## config.mk

```make
export PLATFORM = ihp-sg13g2
export DESIGN_NAME = crc12_framer_flat
export DESIGN_NICKNAME = d
export VERILOG_FILES = /design/src/rtl/crc12_framer_if.sv /design/src/rtl/crc12_framer.sv /design/src/flat_wrapper.sv
export SDC_FILE = /design/constraint.sdc
export NUM_CORES = 1
export LEC_CHECK = 0
export BUFFER_PORTS_ARGS = -buffer_cell sg13g2_buf_2
export CORE_MARGIN = 20
export CORE_UTILIZATION = 55
export CTS_BUF_LIST = sg13g2_buf_8
export DETAILED_ROUTE_END_ITERATION = 7
export GPL_TIMING_DRIVEN = 0
export PLACE_DENSITY_LB_ADDON = 0.25
export SYNTH_ARGS = -nofsm -noshare
export SYNTH_HDL_FRONTEND = slang
export SYNTH_SLANG_ARGS = --single-unit
```

## constraint.sdc

```tcl
create_clock -name clk -period 1.9 [get_ports clk]
set_clock_uncertainty 0.2 [all_clocks]
set_input_delay 0.095 -clock clk [delete_from_list [all_inputs] [get_ports clk]]
set_output_delay 0.095 -clock clk [all_outputs]
set_load 0.02 [all_outputs]
```

## src/rtl/crc12_framer_if.sv

```systemverilog
// Byte-stream handshake bundle shared by the framer's upstream and downstream ports.
interface crc12_framer_if;
    logic       valid;
    logic       ready;
    logic [7:0] data;
    logic       last;

    modport master (output valid, output data, output last, input ready);
    modport slave  (input valid, input data, input last, output ready);
endinterface

```

## src/rtl/crc12_framer.sv

```systemverilog
// CRC-12 (poly 0x80F, init 0xFFF) transmit framer: passes payload through and appends CRC hi/lo.
// Optional frame statistics counter enabled by defining CRC12_FRAMER_STATS_EN.
module crc12_framer #(
    parameter int unsigned MAX_LEN = 1024
) (
    input  logic                  clk,
    input  logic                  arst,
    crc12_framer_if.slave         s,
    crc12_framer_if.master        m,
    output logic                  busy,
    output logic                  err_len,
    output logic [15:0]           frame_count
);

    typedef enum logic [1:0] {StIdle, StData, StCrcHi, StCrcLo} state_e;

    state_e      state_q;
    logic [11:0] crc_q;
    logic [11:0] crc_step;
    logic [15:0] count_q;
    logic        m_valid_q;
    logic        m_last_q;
    logic [7:0]  m_data_q;
    logic        out_free;
    logic        accept;
    logic        hit_max;
    logic        end_frame;
    logic        lo_taken;

    function automatic logic [11:0] crc12_byte(input logic [11:0] crc_in, input logic [7:0] d);
        logic [11:0] c;
        logic        fb;
        c = crc_in;
        for (int i = 0; i < 8; i++) begin
            fb = c[11] ^ d[i];
            c  = {c[10:0], 1'b0} ^ (fb ? 12'h80F : 12'h000);
        end
        return c;
    endfunction

    assign out_free  = !m_valid_q || m.ready;
    assign s.ready   = ((state_q == StIdle) || (state_q == StData)) && out_free && !arst;
    assign accept    = s.valid && s.ready;
    assign hit_max   = (({16'h0000, count_q} + 32'd1) == MAX_LEN);
    assign end_frame = s.last || hit_max;
    assign crc_step  = crc12_byte(crc_q, s.data);
    assign lo_taken  = m_valid_q && m.ready && m_last_q;

    assign m.valid = m_valid_q;
    assign m.data  = m_data_q;
    assign m.last  = m_last_q;

    always_ff @(posedge clk or posedge arst) begin
        if (arst) begin
            state_q   <= StIdle;
            crc_q     <= 12'hFFF;
            count_q   <= 16'h0000;
            m_valid_q <= 1'b0;
            m_data_q  <= 8'h00;
            m_last_q  <= 1'b0;
            busy      <= 1'b0;
            err_len   <= 1'b0;
        end else begin
            err_len <= 1'b0;
            if (m_valid_q && m.ready) begin
                m_valid_q <= 1'b0;
            end
            if (lo_taken) begin
                busy <= 1'b0;
            end
            unique case (state_q)
                StIdle, StData: begin
                    if (accept) begin
                        m_data_q  <= s.data;
                        m_valid_q <= 1'b1;
                        m_last_q  <= 1'b0;
                        crc_q     <= crc_step;
                        count_q   <= count_q + 16'd1;
                        // A new frame may start in the cycle the previous CRC low byte leaves.
                        busy      <= 1'b1;
                        if (end_frame) begin
                            state_q <= StCrcHi;
                            err_len <= !s.last;
                        end else begin
                            state_q <= StData;
                        end
                    end
                end
                StCrcHi: begin
                    if (out_free) begin
                        m_data_q  <= {4'h0, crc_q[11:8]};
                        m_valid_q <= 1'b1;
                        m_last_q  <= 1'b0;
                        state_q   <= StCrcLo;
                    end
                end
                StCrcLo: begin
                    if (out_free) begin
                        m_data_q  <= crc_q[7:0];
                        m_valid_q <= 1'b1;
                        m_last_q  <= 1'b1;
                        crc_q     <= 12'hFFF;
                        count_q   <= 16'h0000;
                        state_q   <= StIdle;
                    end
                end
                default: state_q <= StIdle;
            endcase
        end
    end

`ifdef CRC12_FRAMER_STATS_EN
    logic [15:0] frame_count_q;

    always_ff @(posedge clk or posedge arst) begin
        if (arst) begin
            frame_count_q <= 16'h0000;
        end else if (lo_taken) begin
            frame_count_q <= frame_count_q + 16'd1;
        end
    end

    assign frame_count = frame_count_q;
`else
    assign frame_count = 16'h0000;
`endif

endmodule

```

## src/flat_wrapper.sv

```systemverilog
// flat-port wrapper written by rule: the top's interface ports become plain ports
module crc12_framer_flat 
#(
    parameter int unsigned MAX_LEN = 1024
)
  (clk, arst, busy, err_len, frame_count, s_valid, s_data, s_last, s_ready, m_valid, m_data, m_last, m_ready);
  crc12_framer_if s_i ();
  crc12_framer_if m_i ();
  input  logic clk;
  input  logic arst;
  output logic busy;
  output logic err_len;
  output logic [15:0] frame_count;
  input wire logic [$bits(s_i.valid)-1:0] s_valid;
  input wire logic [$bits(s_i.data)-1:0] s_data;
  input wire logic [$bits(s_i.last)-1:0] s_last;
  output wire logic [$bits(s_i.ready)-1:0] s_ready;
  output wire logic [$bits(m_i.valid)-1:0] m_valid;
  output wire logic [$bits(m_i.data)-1:0] m_data;
  output wire logic [$bits(m_i.last)-1:0] m_last;
  input wire logic [$bits(m_i.ready)-1:0] m_ready;
  assign s_i.valid = s_valid;
  assign s_i.data = s_data;
  assign s_i.last = s_last;
  assign s_ready = s_i.ready;
  assign m_valid = m_i.valid;
  assign m_data = m_i.data;
  assign m_last = m_i.last;
  assign m_i.ready = m_ready;
  crc12_framer #(.MAX_LEN(MAX_LEN)) u_core (.clk(clk), .arst(arst), .s(s_i), .m(m_i), .busy(busy), .err_len(err_len), .frame_count(frame_count));
endmodule
```

* Yosys cells after proc, flatten, opt, wreduce, memory -nomap -nowiden
Index checks and enable logic that the tools add are counted.
** Storage, ports and cells
- Bits in registers :: 42
- Bits of input ports :: 13
- Output and inout port bits :: 29
- Logic and storage cells :: 87
** Operators by class
- Add/subtract/negate cells :: 2
- Eq/ne operators :: 7
- Multiplexer cells :: 37
- Bitwise logic cells :: 16
- Reduce and logical (&&, ||, !) cells :: 17
** Operator list (number)
- $mux 12 :: 10
- $xor 12x12->12 :: 8
- $eq 32x11->1 const B :: 1
- $mux 16 :: 2
- $pmux 16 s2 :: 1
- $mux 8 :: 3
- $pmux 12 s2 :: 1
- $pmux 8 s3 :: 1
- $add 16x1->17 const B :: 1
- $add 16x1->16 const B :: 1
- $mux 1 :: 12
- $mux 2 :: 4
- $xor 1x1->1 :: 8
- $ne 2x1->1 const B :: 3
- $pmux 2 s3 :: 1
- $reduce_and 3->1 :: 2
- $logic_and 1x1->1 :: 5
- $eq 2x2->1 const B :: 2
- $reduce_or 2->1 :: 2
- $logic_not 1->1 :: 3
- $logic_or 1x1->1 :: 3
- $pmux 1 s3 :: 1
- $eq 2x1->1 const B :: 1
- $logic_not 2->1 :: 1
- other kinds (2) :: 2

* Logic depth before layout (Yosys ltp)
Gate-level depths: netlist of the first run.
- Word-level depth :: 26
- Depth in mapped cells :: 8
- Depth with buffers taken out :: 6

* Worst setup path before layout of the first run
No wires, ideal clock.
- Path kind :: reg2reg
- From :: register u_core.count_q[0]
- To :: register u_core.state_q[0]
- Library setup time :: 119 ps
- Arrival :: 1186 ps
- Required time :: 1581 ps
- Slack :: 395 ps
- Stages on the path, launching flop included :: 7
- Buffers on the path :: 0
- Clock period less this slack :: 1505 ps
- Path through :: dfrbpq_1 -> and3_1 -> and4_1 -> nand4_1 -> mux2_1 -> nand4_1 -> a21o_1
** On the way
- Longest elaborated chain between the ends :: 6
** RTL lines
- start: declaration :: RTL line crc12_framer.sv:20 : logic [15:0] count_q;
- start signal: assignment :: RTL line crc12_framer.sv:78 : count_q <= count_q + 16'd1;
- $add 16x1->17 :: RTL line crc12_framer.sv:44 : assign hit_max = (({16'h0000, count_q} + 32'd1) == MAX_LEN);
- $eq 32x11->1 :: RTL line crc12_framer.sv:44
- $logic_or 1x1->1 :: RTL line crc12_framer.sv:45 : assign end_frame = s.last || hit_max;
- $mux 2 :: RTL line crc12_framer.sv:81 : if (end_frame) begin
- $mux 2 :: RTL line crc12_framer.sv:73 : if (accept) begin
- $pmux 2 s3 :: RTL line crc12_framer.sv:71 : unique case (state_q)
- end signal: assignment :: RTL line crc12_framer.sv:55 : state_q <= StIdle;
- end signal: assignment :: RTL line crc12_framer.sv:82 : state_q <= StCrcHi;
- end signal: assignment :: RTL line crc12_framer.sv:85 : state_q <= StData;
- end: declaration :: RTL line crc12_framer.sv:17 : state_e state_q;
No other way between the ends. The select of a mux whose other input is x is not followed.
A chain may end at the register's enable or synchronous reset.

* Worst setup path after layout of the first run
- From :: register u_core.state_q[0]
- To :: register u_core.crc_q[4]
** On the way
- Longest elaborated chain between the ends :: 7
- Elaborated cells between the ends (all ways) :: 13
- Classes of those cells :: 4 x eq/ne; 1 x mux; 8 x reduce/logical
** RTL lines
- $eq 2x1->1 or $logic_not 2->1 (tied branches) :: RTL line crc12_framer.sv:42, crc12_framer.sv:71
- $logic_or 1x1->1 :: RTL line crc12_framer.sv:42 : assign s.ready = ((state_q == StIdle) || (state_q == StData)) && out_free && !arst;
- $logic_and 1x1->1 (2 in series) :: RTL line crc12_framer.sv:42
- $logic_and 1x1->1 :: RTL line crc12_framer.sv:43 : assign accept = s.valid && s.ready;
- $ne 2x1->1 (no source line)
- $reduce_and 3->1 (no source line)
- end signal: assignment :: RTL line crc12_framer.sv:77 : crc_q <= crc_step;
- end: declaration :: RTL line crc12_framer.sv:18 : logic [11:0] crc_q;
Parallel ways exist; a longest one is shown, timed or not.

==> metrics.md, run 1 <==
| Metric | Value |
|---|---|
| Final max-slew violation count | `0` |
| Leading cell types in the layout, fill and taps excluded | `sg13g2_dfrbpq_1, sg13g2_buf_1, sg13g2_buf_2, sg13g2_nor2_1, sg13g2_o21ai_1` |
| Number of H-tree levels | `3` |
| Count of nets left with antenna violations after detail routing | `0` |
| Routed length on Metal4 | `214 um` |
| Number of diodes added for antenna fixing | `0` |
| Synth unique cells | `29` |
| Wire per inst | `24.23 um` |
| Number of design-rule violations left by the first detailed-router iteration | `93` |
| Count of fill cells added during filler insertion | `358` |
| Fin Setup TNS | `0 ps` |
| Hold path startpoint | `s_data[1]` |
| Flip-flop cell with the highest count after synthesis | `sg13g2_dfrbpq_1` |
| Worst Hold Slack | `63.61 ps` |
| Mean instance size in the synthesized netlist | `16.22 um^2` |
| Post-CTS clock slew at the launch and capture registers of the worst setup and hold paths | `30 ps` |
| Category of the critical setup timing path | `reg2reg` |
| Endpoint class of the critical path | `flop` |
| Setup-violating endpoint count in the final report | `0` |
| Standard-cell row count | `22` |
| Design Area, Final | `5002 um^2` |
| Buffer type at the clock tree root | `sg13g2_buf_8` |
| #FFs+latches synth | `42` |
| HPWL after detailed placement | `6.164 mm` |
| Die Span X | `127.1 um` |
| Number of buffer cells added on primary ports | `25` |
| Global Route Usage Sum | `7.291%` |
| Outcome | `finished clean` |
| Synthesized instance count | `257` |
| First-pass iteration count of the detailed router | `4` |
| Final critical delay including setup and external delays | `1774 ps` |
| Syn-to-layout area delta | `20.03%` |
| Buffer levels on the longest clock path | `2` |
| Power density relative to cell area | `696.1 nW/um^2` |
| Worst setup path startpoint | `u_core.state_q[0]` |
| Avg Vias per Cell | `5.905` |
| Most common cell after layout, fill and taps aside | `sg13g2_dfrbpq_1` |
| Final hold viol count | `0` |
| Total number of yosys warnings | `1` |
| TritonCTS clock tree | `built` |
| Skew-Pair Late Insertion Delay | `170 ps` |
| Number of max-fanout violations in the final report | `0` |
| Cell area after placement | `4605 um^2` |
| Vias in the first global route | `2049` |
| Type of origin of the critical path | `flop` |
| Total vias in the final route | `1984` |
| DRT Wirelength | `8.140 mm` |
| Final net count | `345` |
| Path type of the worst min-delay path | `in2reg` |
| Total congestion overflow | `0` |
| Global-route wire length before repair | `12.97 mm` |
| Max transition margin | `85.99%` |
| Achievable clock frequency | `0.5638 GHz` |
| Finished Core Util | `69.24%` |
| Fraction of layout instances using a drive strength above 1 | `12.20%` |
| Leakage | `166.2 nW` |
| Worst reg2reg startpoint | `u_core.state_q[0]` |
| Boundary Pins | `42` |
| RSZ-0062 raised after global routing | `false` |
| Number of sinks driven by the clock tree | `42` |
| Max rail drop VDD | `6.355 mV` |
| Critical Path RT | `1730 ps` |
| Arrival time at the worst endpoint | `1610 ps` |
| DRC errors left | `0` |
| Transition time at the pin with the least slew margin | `351.3 ps` |
| Overall power after layout | `3.482 mW` |
| Core box area | `7225 um^2` |
| Placer's final routability congestion estimate | `0.5323` |
| Final critical-path share of the clock period | `93.35%` |
| Largest net degree at the start of global routing | `9` |
| Die area | `16140 um^2` |
| Routed length on Metal2 | `3.945 mm` |
| Initial cell density of the core | `57.68%` |
| Maximum net fanout on the critical path | `8` |
| Number of antenna violations at the first check in global routing | `0` |
| Summed instance area of the synthesized netlist | `4168 um^2` |
| Sequential share of the synthesized area | `49.37%` |
| Total of max-cap violations | `0` |
| Die height | `127.1 um` |
| Number of buffers inserted during clock tree synthesis | `9` |
| Total number of tap cells | `0` |
| Amount of wire on Metal3 after detailed routing | `3.976 mm` |
-- registers in the layout (all words and copies together) (netlist names) --
register and flops:
u_core.state_q 2, u_core.err_len 1, u_core.m.valid 1, u_core.crc_q 12
u_core.count_q 16, u_core.busy 1, u_core.m.data 8, u_core.m.last 1
-- final cells by class --
type | count | area [um^2] | area share (%)
inverters | 12 | 65.32 | 1.306
multi-input cells | 177 | 1843 | 36.85
clock inverters | 6 | 32.66 | 0.6529
flip-flops and latches | 42 | 2058 | 41.13
plain buffers | 25 | 199.6 | 3.990
repair buffers | 49 | 475.4 | 9.503
clock buffers | 9 | 212.3 | 4.244
tie cells | 16 | 116.1 | 2.321
-- cells by family (layout without fill, tap and decap cells) --
kind of cell              count (synthesis)  count (layout)  share of synthesized area [%]
other                                     1              16                         0.1741
AOI/OAI and AO/OA                        48              48                          11.79
buffers and inverters                    37             101                          6.356
xor gates and xnor gates                 32              32                          11.15
muxes                                     1               1                         0.4354
and+or+nand+nor                          96              96                          20.72
DFF                                      42              42                          49.37
-- worst paths after layout --
path,endpoint,slack [ps],depth (start not counted)
worst min register to register,u_core.m.data[2],80,2
worst min-delay path,u_core.m.data[1],60,6
worst max register to register,u_core.crc_q[4],130,10
min in group asynchronous,u_core.count_q[15],180,3
worst max-delay path,u_core.crc_q[4],130,10
max in group asynchronous,u_core.crc_q[6],970,4
-- critical path, cell delays in order (launching register included) --
cell,delay (ps)
sg13g2_dfrbpq_1,240
sg13g2_and2_1,100
sg13g2_buf_1,140
sg13g2_a21oi_2,120
sg13g2_or2_1,100
sg13g2_buf_1,110
sg13g2_buf_2,160
sg13g2_buf_4,130
sg13g2_buf_1,190
sg13g2_nand2_1,100
sg13g2_o21ai_1,50
-- cells in the mapped netlist, types with 2 or more instances --
cell type         n  area share, %
sg13g2_dfrbpq_1  42             49
sg13g2_nor2_1    22            3.8
sg13g2_o21ai_1   22            4.8
sg13g2_buf_1     21            3.7
sg13g2_nand2_1   20            3.5
sg13g2_xnor2_1   19            6.6
sg13g2_xor2_1    13            4.5
sg13g2_inv_1     12            1.6
sg13g2_a21oi_1   10            2.2
sg13g2_nor3_1     9            2.0
sg13g2_a21o_1     7            2.1
sg13g2_nand2b_1   7            1.5
sg13g2_nor2b_1    7            1.5
sg13g2_nand4_1    6            1.6
sg13g2_a22oi_1    5            1.3
sg13g2_and3_1     5            1.5
sg13g2_nand3_1    5            1.1
sg13g2_a221oi_1   4            1.4
sg13g2_nor4_1     4            1.0
sg13g2_and2_1     3           0.65
sg13g2_or2_1      3           0.65
sg13g2_and4_1     2           0.70
sg13g2_buf_2      2           0.44
sg13g2_buf_4      2           0.70
-- power breakdown --
part	switching, mW	internal [mW]	total [mW]
clock network	0.234	0.357	0.591
registers	0.146	1.59	1.73
logic	0.672	0.486	1.16
total	1.05	2.43	3.48
-- what timing repair did --
action / 4_1_cts / 5_1_grt
setup buffers: 0 / 2
hold buffers: 8 / 0
hold endpoints to repair: 10 / 0
gates resized for setup: 0 / 2
setup endpoints to repair: 0 / 15
-- stage by stage --
stage,setup WS [ps],std cells
floorplan,395.0,272
global placement,230.9,297
CTS,10.25,334
global route,24.76,336
detailed placement,24.64,311
finish,126.4,336
-- routing by layer --
metal / track usage [%] / part of all wire [%]
Metal2: 17.36 / 48
Metal3: 12.39 / 49
Metal5: 0 / 0.049
Metal4: 0 / 2.6
(Power assumes the default switching activity.)
==> run 2: changes to the inputs <==
--- a/config.mk
+++ b/config.mk
@@ -7,7 +7,7 @@
 export LEC_CHECK = 0
 export BUFFER_PORTS_ARGS = -buffer_cell sg13g2_buf_2
 export CORE_MARGIN = 20
-export CORE_UTILIZATION = 55
+export CORE_UTILIZATION = 52
 export CTS_BUF_LIST = sg13g2_buf_8
 export DETAILED_ROUTE_END_ITERATION = 7
 export GPL_TIMING_DRIVEN = 0
==> constraint.sdc (replaced) <==
create_clock -name clk -period 1.5 [get_ports clk]
set_clock_uncertainty 0.2 [all_clocks]
set_input_delay 0.075 -clock clk [delete_from_list [all_inputs] [get_ports clk]]
set_output_delay 0.075 -clock clk [all_outputs]
set_load 0.02 [all_outputs]
==> metrics.md, run 2 (same netlist as run 1, synthesis figures left out) <==
| Metric | Value |
|---|---|
| Outcome | `finished with violations (was finished clean)` |
| Violations in the final reports | `negative setup slack` |
| Design Area, Final | `5309 um^2 (was 5002 um^2)` |
| Avg Vias per Cell | `5.917 (was 5.905)` |
| Die area | `16780 um^2 (was 16140 um^2)` |
| Die Span X | `129.5 um (was 127.1 um)` |
| Max transition margin | `89.48% (was 85.99%)` |
| Number of diodes added for antenna fixing | `0 (unchanged)` |
| DRC errors left | `0 (unchanged)` |
| Total number of tap cells | `0 (unchanged)` |
| Buffer type at the clock tree root | `sg13g2_buf_8 (unchanged)` |
| Flip-flop count of the largest register, all copies and words added | `16 (unchanged)` |
| Fin Setup TNS | `-25.28 ps (was 0 ps)` |
| Power density relative to cell area | `876.3 nW/um^2 (was 696.1 nW/um^2)` |
| Path depth of the worst reg2reg path | `7 (was 10)` |
| Crit path setup slack, layout | `-25.28 ps (was 126.4 ps)` |
| Buffer levels on the longest clock path | `2 (unchanged)` |
| Metal4 routing resource usage after global routing | `0% (unchanged)` |
| Type of origin of the critical path | `flop (unchanged)` |
| Category of the critical setup timing path | `reg2reg (unchanged)` |
| Leading cell types in the layout, fill and taps excluded | `sg13g2_buf_1, sg13g2_dfrbpq_1, sg13g2_buf_2, sg13g2_o21ai_1, sg13g2_nor2_1 (was sg13g2_dfrbpq_1, sg13g2_buf_1, sg13g2_buf_2, sg13g2_nor2_1, sg13g2_o21ai_1)` |
| RSZ-0062 raised after global routing | `true (was false)` |
| Metal3 Resource Use GR | `11.87% (was 12.39%)` |
| Largest register by flop count | `u_core.count_q (unchanged)` |
| Worst reg2reg startpoint | `u_core.count_q[9] (was u_core.state_q[0])` |
| Placer's final routability congestion estimate | `0.4921 (was 0.5323)` |
| Final hold viol count | `0 (unchanged)` |
| Vias in the first global route | `2057 (was 2049)` |
| HPWL after detailed placement | `6.204 mm (was 6.164 mm)` |
| Cell area after placement | `4605 um^2 (unchanged)` |
| Skew-Pair Late Insertion Delay | `170 ps (about the same)` |
| Arrival time at the worst endpoint | `1380 ps (was 1610 ps)` |
| Total of max-cap violations | `0 (unchanged)` |
| Achievable clock frequency | `0.6556 GHz (was 0.5638 GHz)` |
| Number of antenna violations at the first check in global routing | `0 (unchanged)` |
| Number of sinks driven by the clock tree | `42 (unchanged)` |
| GR peak layer | `Metal2 (unchanged)` |
| Internal reg-to-reg setup slack | `-30 ps (was 130 ps)` |
| Wire per inst | `24.69 um (was 24.23 um)` |
| Syn-to-layout area delta | `27.38% (was 20.03%)` |
| Min-Delay Path Depth | `6 (unchanged)` |
| Number of buffer cells added on primary ports | `25 (unchanged)` |
| Post-CTS clock slew at the launch and capture registers of the worst setup and hold paths | `30 ps (about the same)` |
| Final max-slew violation count | `0 (unchanged)` |
| Standard-cell row count | `22 (unchanged)` |
| Critical Path RT | `1360 ps (was 1730 ps)` |
| Path type of the worst min-delay path | `in2reg (unchanged)` |
| Endpoint class of the critical path | `flop (unchanged)` |
| Worst Hold Endpoint | `u_core.m.data[1] (unchanged)` |
| Number of H-tree levels | `3 (unchanged)` |
| First-pass iteration count of the detailed router | `4 (unchanged)` |
| Global-route wire length before repair | `12.97 mm (unchanged)` |
| Max rail drop VDD | `6.393 mV (was 6.355 mV)` |
| Total congestion overflow | `0 (unchanged)` |
| Number of design-rule violations left by the first detailed-router iteration | `125 (was 93)` |
| Final critical-path share of the clock period | `101.7% (was 93.35%)` |
| Initial cell density of the core | `56.13% (was 57.68%)` |
| Final net count | `372 (was 345)` |
| Maximum net fanout on the critical path | `3 (was 8)` |
| Metal2 demand-to-capacity share in global routing | `17.47% (was 17.36%)` |
| Reg2reg end | `u_core.state_q[0] (was u_core.crc_q[4])` |
| Most common cell after layout, fill and taps aside | `sg13g2_buf_1 (was sg13g2_dfrbpq_1)` |
| Die height | `129.5 um (was 127.1 um)` |
| Setup-violating endpoint count in the final report | `1 (was 0)` |
| Core box area | `7425 um^2 (was 7225 um^2)` |
| Boundary Pins | `42 (unchanged)` |
| Leakage | `164.7 nW (was 166.2 nW)` |
| Number of max-fanout violations in the final report | `0 (unchanged)` |
| TritonCTS clock tree | `built (unchanged)` |
| Largest net degree at the start of global routing | `9 (unchanged)` |
| Count of fill cells added during filler insertion | `339 (was 358)` |
| Total vias in the final route | `2148 (was 1984)` |
| Count of nets left with antenna violations after detail routing | `0 (unchanged)` |
| Hold path startpoint | `s_data[1] (unchanged)` |
| Fraction of layout instances using a drive strength above 1 | `18.18% (was 12.20%)` |
| Number of buffers inserted during clock tree synthesis | `9 (unchanged)` |
| Final critical delay including setup and external delays | `1525 ps (was 1774 ps)` |
| Transition time at the pin with the least slew margin | `263.7 ps (was 351.3 ps)` |
| DRT Wirelength | `8.963 mm (was 8.140 mm)` |
| Global Route Usage Sum | `7.169% (was 7.291%)` |
-- run 2: changes by cell type in the layout (fill, tap and decap cells not counted), sizes merged --
| cell | delta |
|---|---|
| buf | +27 |
| dlygate4sd3 | -1 |
| dlygate4sd2 | +1 |
-- run 2: worst max path at each step --
stage	slack, ps	depth (start not counted)	endpoint	startpoint
CTS	-5	9	u_core.count_q[0]	u_core.state_q[0]
finish	-30	7	u_core.state_q[0]	u_core.count_q[9]
floorplan	6	6	u_core.state_q[0]	u_core.count_q[8]
detailed placement	-370	10	u_core.count_q[0]	u_core.state_q[0]
global placement	-140	6	u_core.state_q[0]	u_core.count_q[0]
global route	-110	7	u_core.state_q[0]	u_core.count_q[0]
-- run 2: what timing repair did --
| action | in CTS | in global routing |
|---|---|---|
| hold buffers | 8 | 0 |
| endpoints found under the setup margin | 32 | 30 |
| pin swaps | 10 | 22 |
| setup buffers | 12 | 21 |
| hold endpoints to repair | 10 | 0 |
| resized for setup | 11 | 22 |
-- run 2: through the flow --
step | std cells | utilization [%] | hold WS, ps | setup slack [ps] | power (mW)
finish | 363 | 71.51 | 55.41 | -25.28 | 4.652
global route | 363 | 71.51 | 81.58 | -111.5 | 4.868
CTS | 345 | 68.55 | 48.63 | -4.670 | 4.443
detailed placement | 311 | 62.02 | 88.55 | -374.5 | 3.616
global placement | 297 | 60.65 | 69.65 | -143.9 | 3.528
floorplan | 272 | - | 2.267 | 5.795 | 3.189
-- run 2: worst max-delay path, stage by stage (launching register included) --
cell             delay (ps)
sg13g2_dfrbpq_2         190
sg13g2_and4_1           170
sg13g2_and3_1           150
sg13g2_nand4_1          180
sg13g2_mux2_1           180
sg13g2_nand4_1          100
sg13g2_buf_2            120
sg13g2_a21o_1           110
-- run 2: per-layer routing --
| layer | up-vias | wire (um) |
|---|---|---|
| Metal1 | 1086 | - |
| Metal2 | 996 | 4517 |
| Metal3 | 66 | 4087 |
| Metal4 | 0 | 357 |
| Metal5 | - | 0 |
-- run 2: cell type report --
type / count / area [um^2] / share of cell area, %
multi-input cells: 177 / 1898 / 35.75
clock buffers: 9 / 212.3 / 3.999
repair buffers: 77 / 713.1 / 13.43
inverters: 12 / 65.32 / 1.230
tie cells: 16 / 116.1 / 2.187
clock inverters: 6 / 32.66 / 0.6152
plain buffers: 24 / 197.8 / 3.725
flip-flops and latches: 42 / 2074 / 39.06
-- run 2: report_power, final --
part	switching, mW	internal, mW
clock network	0.294	0.452
registers	0.185	2.02
logic	0.951	0.746
==> run 3: changes to the inputs <==
--- a/config.mk
+++ b/config.mk
@@ -6,6 +6,7 @@
 export NUM_CORES = 1
 export LEC_CHECK = 0
 export BUFFER_PORTS_ARGS = -buffer_cell sg13g2_buf_2
+export CORE_ASPECT_RATIO = 1.25
 export CORE_MARGIN = 20
 export CORE_UTILIZATION = 52
 export CTS_BUF_LIST = sg13g2_buf_8
==> metrics.md, run 3 (same netlist as run 1, synthesis figures left out) <==
| Metric | Value |
|---|---|
| Outcome | `finished with violations (unchanged)` |
| Violations in the final reports | `negative setup slack (unchanged)` |
| Path type of the worst min-delay path | `in2reg (unchanged)` |
| Largest net degree at the start of global routing | `9 (unchanged)` |
| Category of the critical setup timing path | `reg2reg (unchanged)` |
| Count of nets left with antenna violations after detail routing | `0 (unchanged)` |
| Final critical-path share of the clock period | `103.8% (was 101.7%)` |
| GR peak layer | `Metal2 (unchanged)` |
| Die Span X | `120.1 um (was 129.5 um)` |
| Total vias in the final route | `2019 (was 2148)` |
| Die area | `16820 um^2 (was 16780 um^2)` |
| Leading cell types in the layout, fill and taps excluded | `sg13g2_buf_1, sg13g2_dfrbpq_1, sg13g2_buf_2, sg13g2_o21ai_1, sg13g2_nand2_1 (was sg13g2_buf_1, sg13g2_dfrbpq_1, sg13g2_buf_2, sg13g2_o21ai_1, sg13g2_nor2_1)` |
| RSZ-0062 raised after global routing | `true (unchanged)` |
| Buffer type at the clock tree root | `sg13g2_buf_8 (unchanged)` |
| Power density relative to cell area | `875.0 nW/um^2 (was 876.3 nW/um^2)` |
| Global-route wire length before repair | `12.60 mm (was 12.97 mm)` |
| Maximum net fanout on the critical path | `5 (was 3)` |
| Total congestion overflow | `0 (unchanged)` |
| Boundary Pins | `42 (unchanged)` |
| Critical path's largest stage delay | `200 ps (was 190 ps)` |
| Core box area | `7530 um^2 (was 7425 um^2)` |
| Transition time at the pin with the least slew margin | `283.3 ps (was 263.7 ps)` |
| Number of sinks driven by the clock tree | `42 (unchanged)` |
| Skew-Pair Late Insertion Delay | `170 ps (about the same)` |
| Fraction of layout instances using a drive strength above 1 | `18.49% (was 18.18%)` |
| Syn-to-layout area delta | `25.82% (was 27.38%)` |
| Arrival time at the worst endpoint | `1410 ps (was 1380 ps)` |
| Avg Vias per Cell | `5.655 (was 5.917)` |
| Post-CTS clock slew at the launch and capture registers of the worst setup and hold paths | `30 ps (about the same)` |
| Metal2 demand-to-capacity share in global routing | `19.71% (was 17.47%)` |
| HPWL after detailed placement | `6.169 mm (was 6.204 mm)` |
| Metal4 routing resource usage after global routing | `0% (unchanged)` |
| Number of max-fanout violations in the final report | `0 (unchanged)` |
| Leakage | `175.6 nW (was 164.7 nW)` |
| Die height | `140.1 um (was 129.5 um)` |
| TritonCTS clock tree | `built (unchanged)` |
| Number of buffer cells added on primary ports | `25 (unchanged)` |
| Most common cell after layout, fill and taps aside | `sg13g2_buf_1 (unchanged)` |
| Placer's final routability congestion estimate | `0.4736 (was 0.4921)` |
| Standard-cell row count | `25 (was 22)` |
| Critical Path RT | `1360 ps (about the same)` |
| First-pass iteration count of the detailed router | `4 (unchanged)` |
| Setup-violating endpoint count in the final report | `3 (was 1)` |
| Final net count | `366 (was 372)` |
| Flip-flop count of the largest register, all copies and words added | `16 (unchanged)` |
| Count of fill cells added during filler insertion | `365 (was 339)` |
| Final standard cell count with taps included and fillers excluded | `357 (was 363)` |
| Number of diodes added for antenna fixing | `0 (unchanged)` |
| Buffer levels on the longest clock path | `2 (unchanged)` |
| Final hold viol count | `0 (unchanged)` |
| Placement-stage worst setup slack | `-324.2 ps (was -374.5 ps)` |
| Total of max-cap violations | `0 (unchanged)` |
| Routed length on Metal4 | `429 um (was 357 um)` |
| Total number of tap cells | `0 (unchanged)` |
| Vias in the first global route | `1950 (was 2057)` |
| Crit-path slowest cell | `sg13g2_dfrbpq_2 (unchanged)` |
| Global Route Usage Sum | `7.007% (was 7.169%)` |
| Number of design-rule violations left by the first detailed-router iteration | `136 (was 125)` |
| Most used cell along the critical path | `sg13g2_nand4_1 (unchanged)` |
| Initial cell density of the core | `55.35% (was 56.13%)` |
| Cell total after placement | `312 (was 311)` |
| Type of origin of the critical path | `flop (unchanged)` |
| Max transition margin | `88.70% (was 89.48%)` |
| DRT Wirelength | `8.491 mm (was 8.963 mm)` |
| Endpoint class of the critical path | `flop (unchanged)` |
| Final max-slew violation count | `0 (unchanged)` |
| Number of buffers inserted during clock tree synthesis | `9 (unchanged)` |
| Amount of wire on Metal3 after detailed routing | `3.234 mm (was 4.087 mm)` |
| DRC errors left | `0 (unchanged)` |
| Achievable clock frequency | `0.6422 GHz (was 0.6556 GHz)` |
| Series of cell instances along the critical path | `and4_1 -> and3_2 -> nand4_1 -> mux2_1 -> nand4_1 -> a21o_1 (was and4_1 -> and3_1 -> nand4_1 -> mux2_1 -> nand4_1 -> buf_2 -> a21o_1)` |
| Metal3 Resource Use GR | `9.546% (was 11.87%)` |
| Wire per inst | `23.78 um (was 24.69 um)` |
| Routed length on Metal2 | `4.827 mm (was 4.517 mm)` |
| Multi-input gate area in the final layout | `1887 um^2 (was 1898 um^2)` |
| Footprint of the flip-flops and latches | `2070 um^2 (was 2074 um^2)` |
| Number of H-tree levels | `3 (unchanged)` |
| Max rail drop VDD | `5.165 mV (was 6.393 mV)` |
| Cell area after placement | `4612 um^2 (was 4605 um^2)` |
| Number of antenna violations at the first check in global routing | `0 (unchanged)` |
| Final critical delay including setup and external delays | `1557 ps (was 1525 ps)` |
| Crit path setup slack, layout | `-57.08 ps (was -25.28 ps)` |
| Fin Setup TNS | `-110.1 ps (was -25.28 ps)` |
| Largest register by flop count | `u_core.count_q (unchanged)` |
| Design Area, Final | `5244 um^2 (was 5309 um^2)` |
run 3: critical path: cells and delay by family, from the launching register on:
family / cells / cell delay (ps)
AND/OR/NAND/NOR: 4 / 700
flip-flops: 1 / 200
multiplexers: 1 / 190
AO/OA/AOI/OAI: 1 / 150
run 3: layer usage:
layer | vias up | share of wire [%]
Metal1 | 1074 | -
Metal3 | 64 | 38
Metal2 | 881 | 57
Metal4 | 0 | 5.1
Metal5 | - | 0
run 3: report_power, final:
| part | switching, mW | internal, mW |
|---|---|---|
| sequential | 0.184 | 2.02 |
| clock | 0.299 | 0.452 |
| combinational | 0.899 | 0.736 |
| total | 1.38 | 3.21 |
run 3: final cells by class:
cell class	instances	area share, %
buffer	24	3.772
sequential	42	39.48
clock inverter	6	0.6228
inverter	12	1.246
tie	16	2.215
clock buffer	9	4.048
timing repair buffer	71	12.63
multi-input combinational	177	35.99
run 3: path summary, 6_finish.rpt:
check	startpoint	end	slack (ps)	cells after the start
max in group asynchronous	arst	u_core.err_len	660	4
max	u_core.count_q[6]	u_core.state_q[0]	-60	6
max reg2reg	u_core.count_q[6]	u_core.state_q[0]	-60	6
min	s_valid	u_core.count_q[0]	40	4
min reg2reg	u_core.m.data[0]	u_core.m.data[0]	90	2
min in group asynchronous	arst	u_core.count_q[2]	90	3
run 3: through the flow:
| step | hold WS [ps] | power (mW) | utilization, % |
|---|---|---|---|
| after global routing | 43.18 | 4.817 | 69.64 |
| after global placement | 70.97 | 3.540 | 59.81 |
| after floorplan | 2.267 | 3.189 | - |
| after CTS | 38.14 | 4.500 | 67.73 |
| after detailed placement | 78.64 | 3.615 | 61.25 |
| final | 39.61 | 4.588 | 69.64 |
run 3: timing repair:
action | CTS | global route
endpoints found under the hold margin | 10 | 0
pin swaps | 8 | 20
hold buffers | 8 | 0
setup buffers | 11 | 13
endpoints found under the setup margin | 29 | 30
resized for setup | 10 | 20
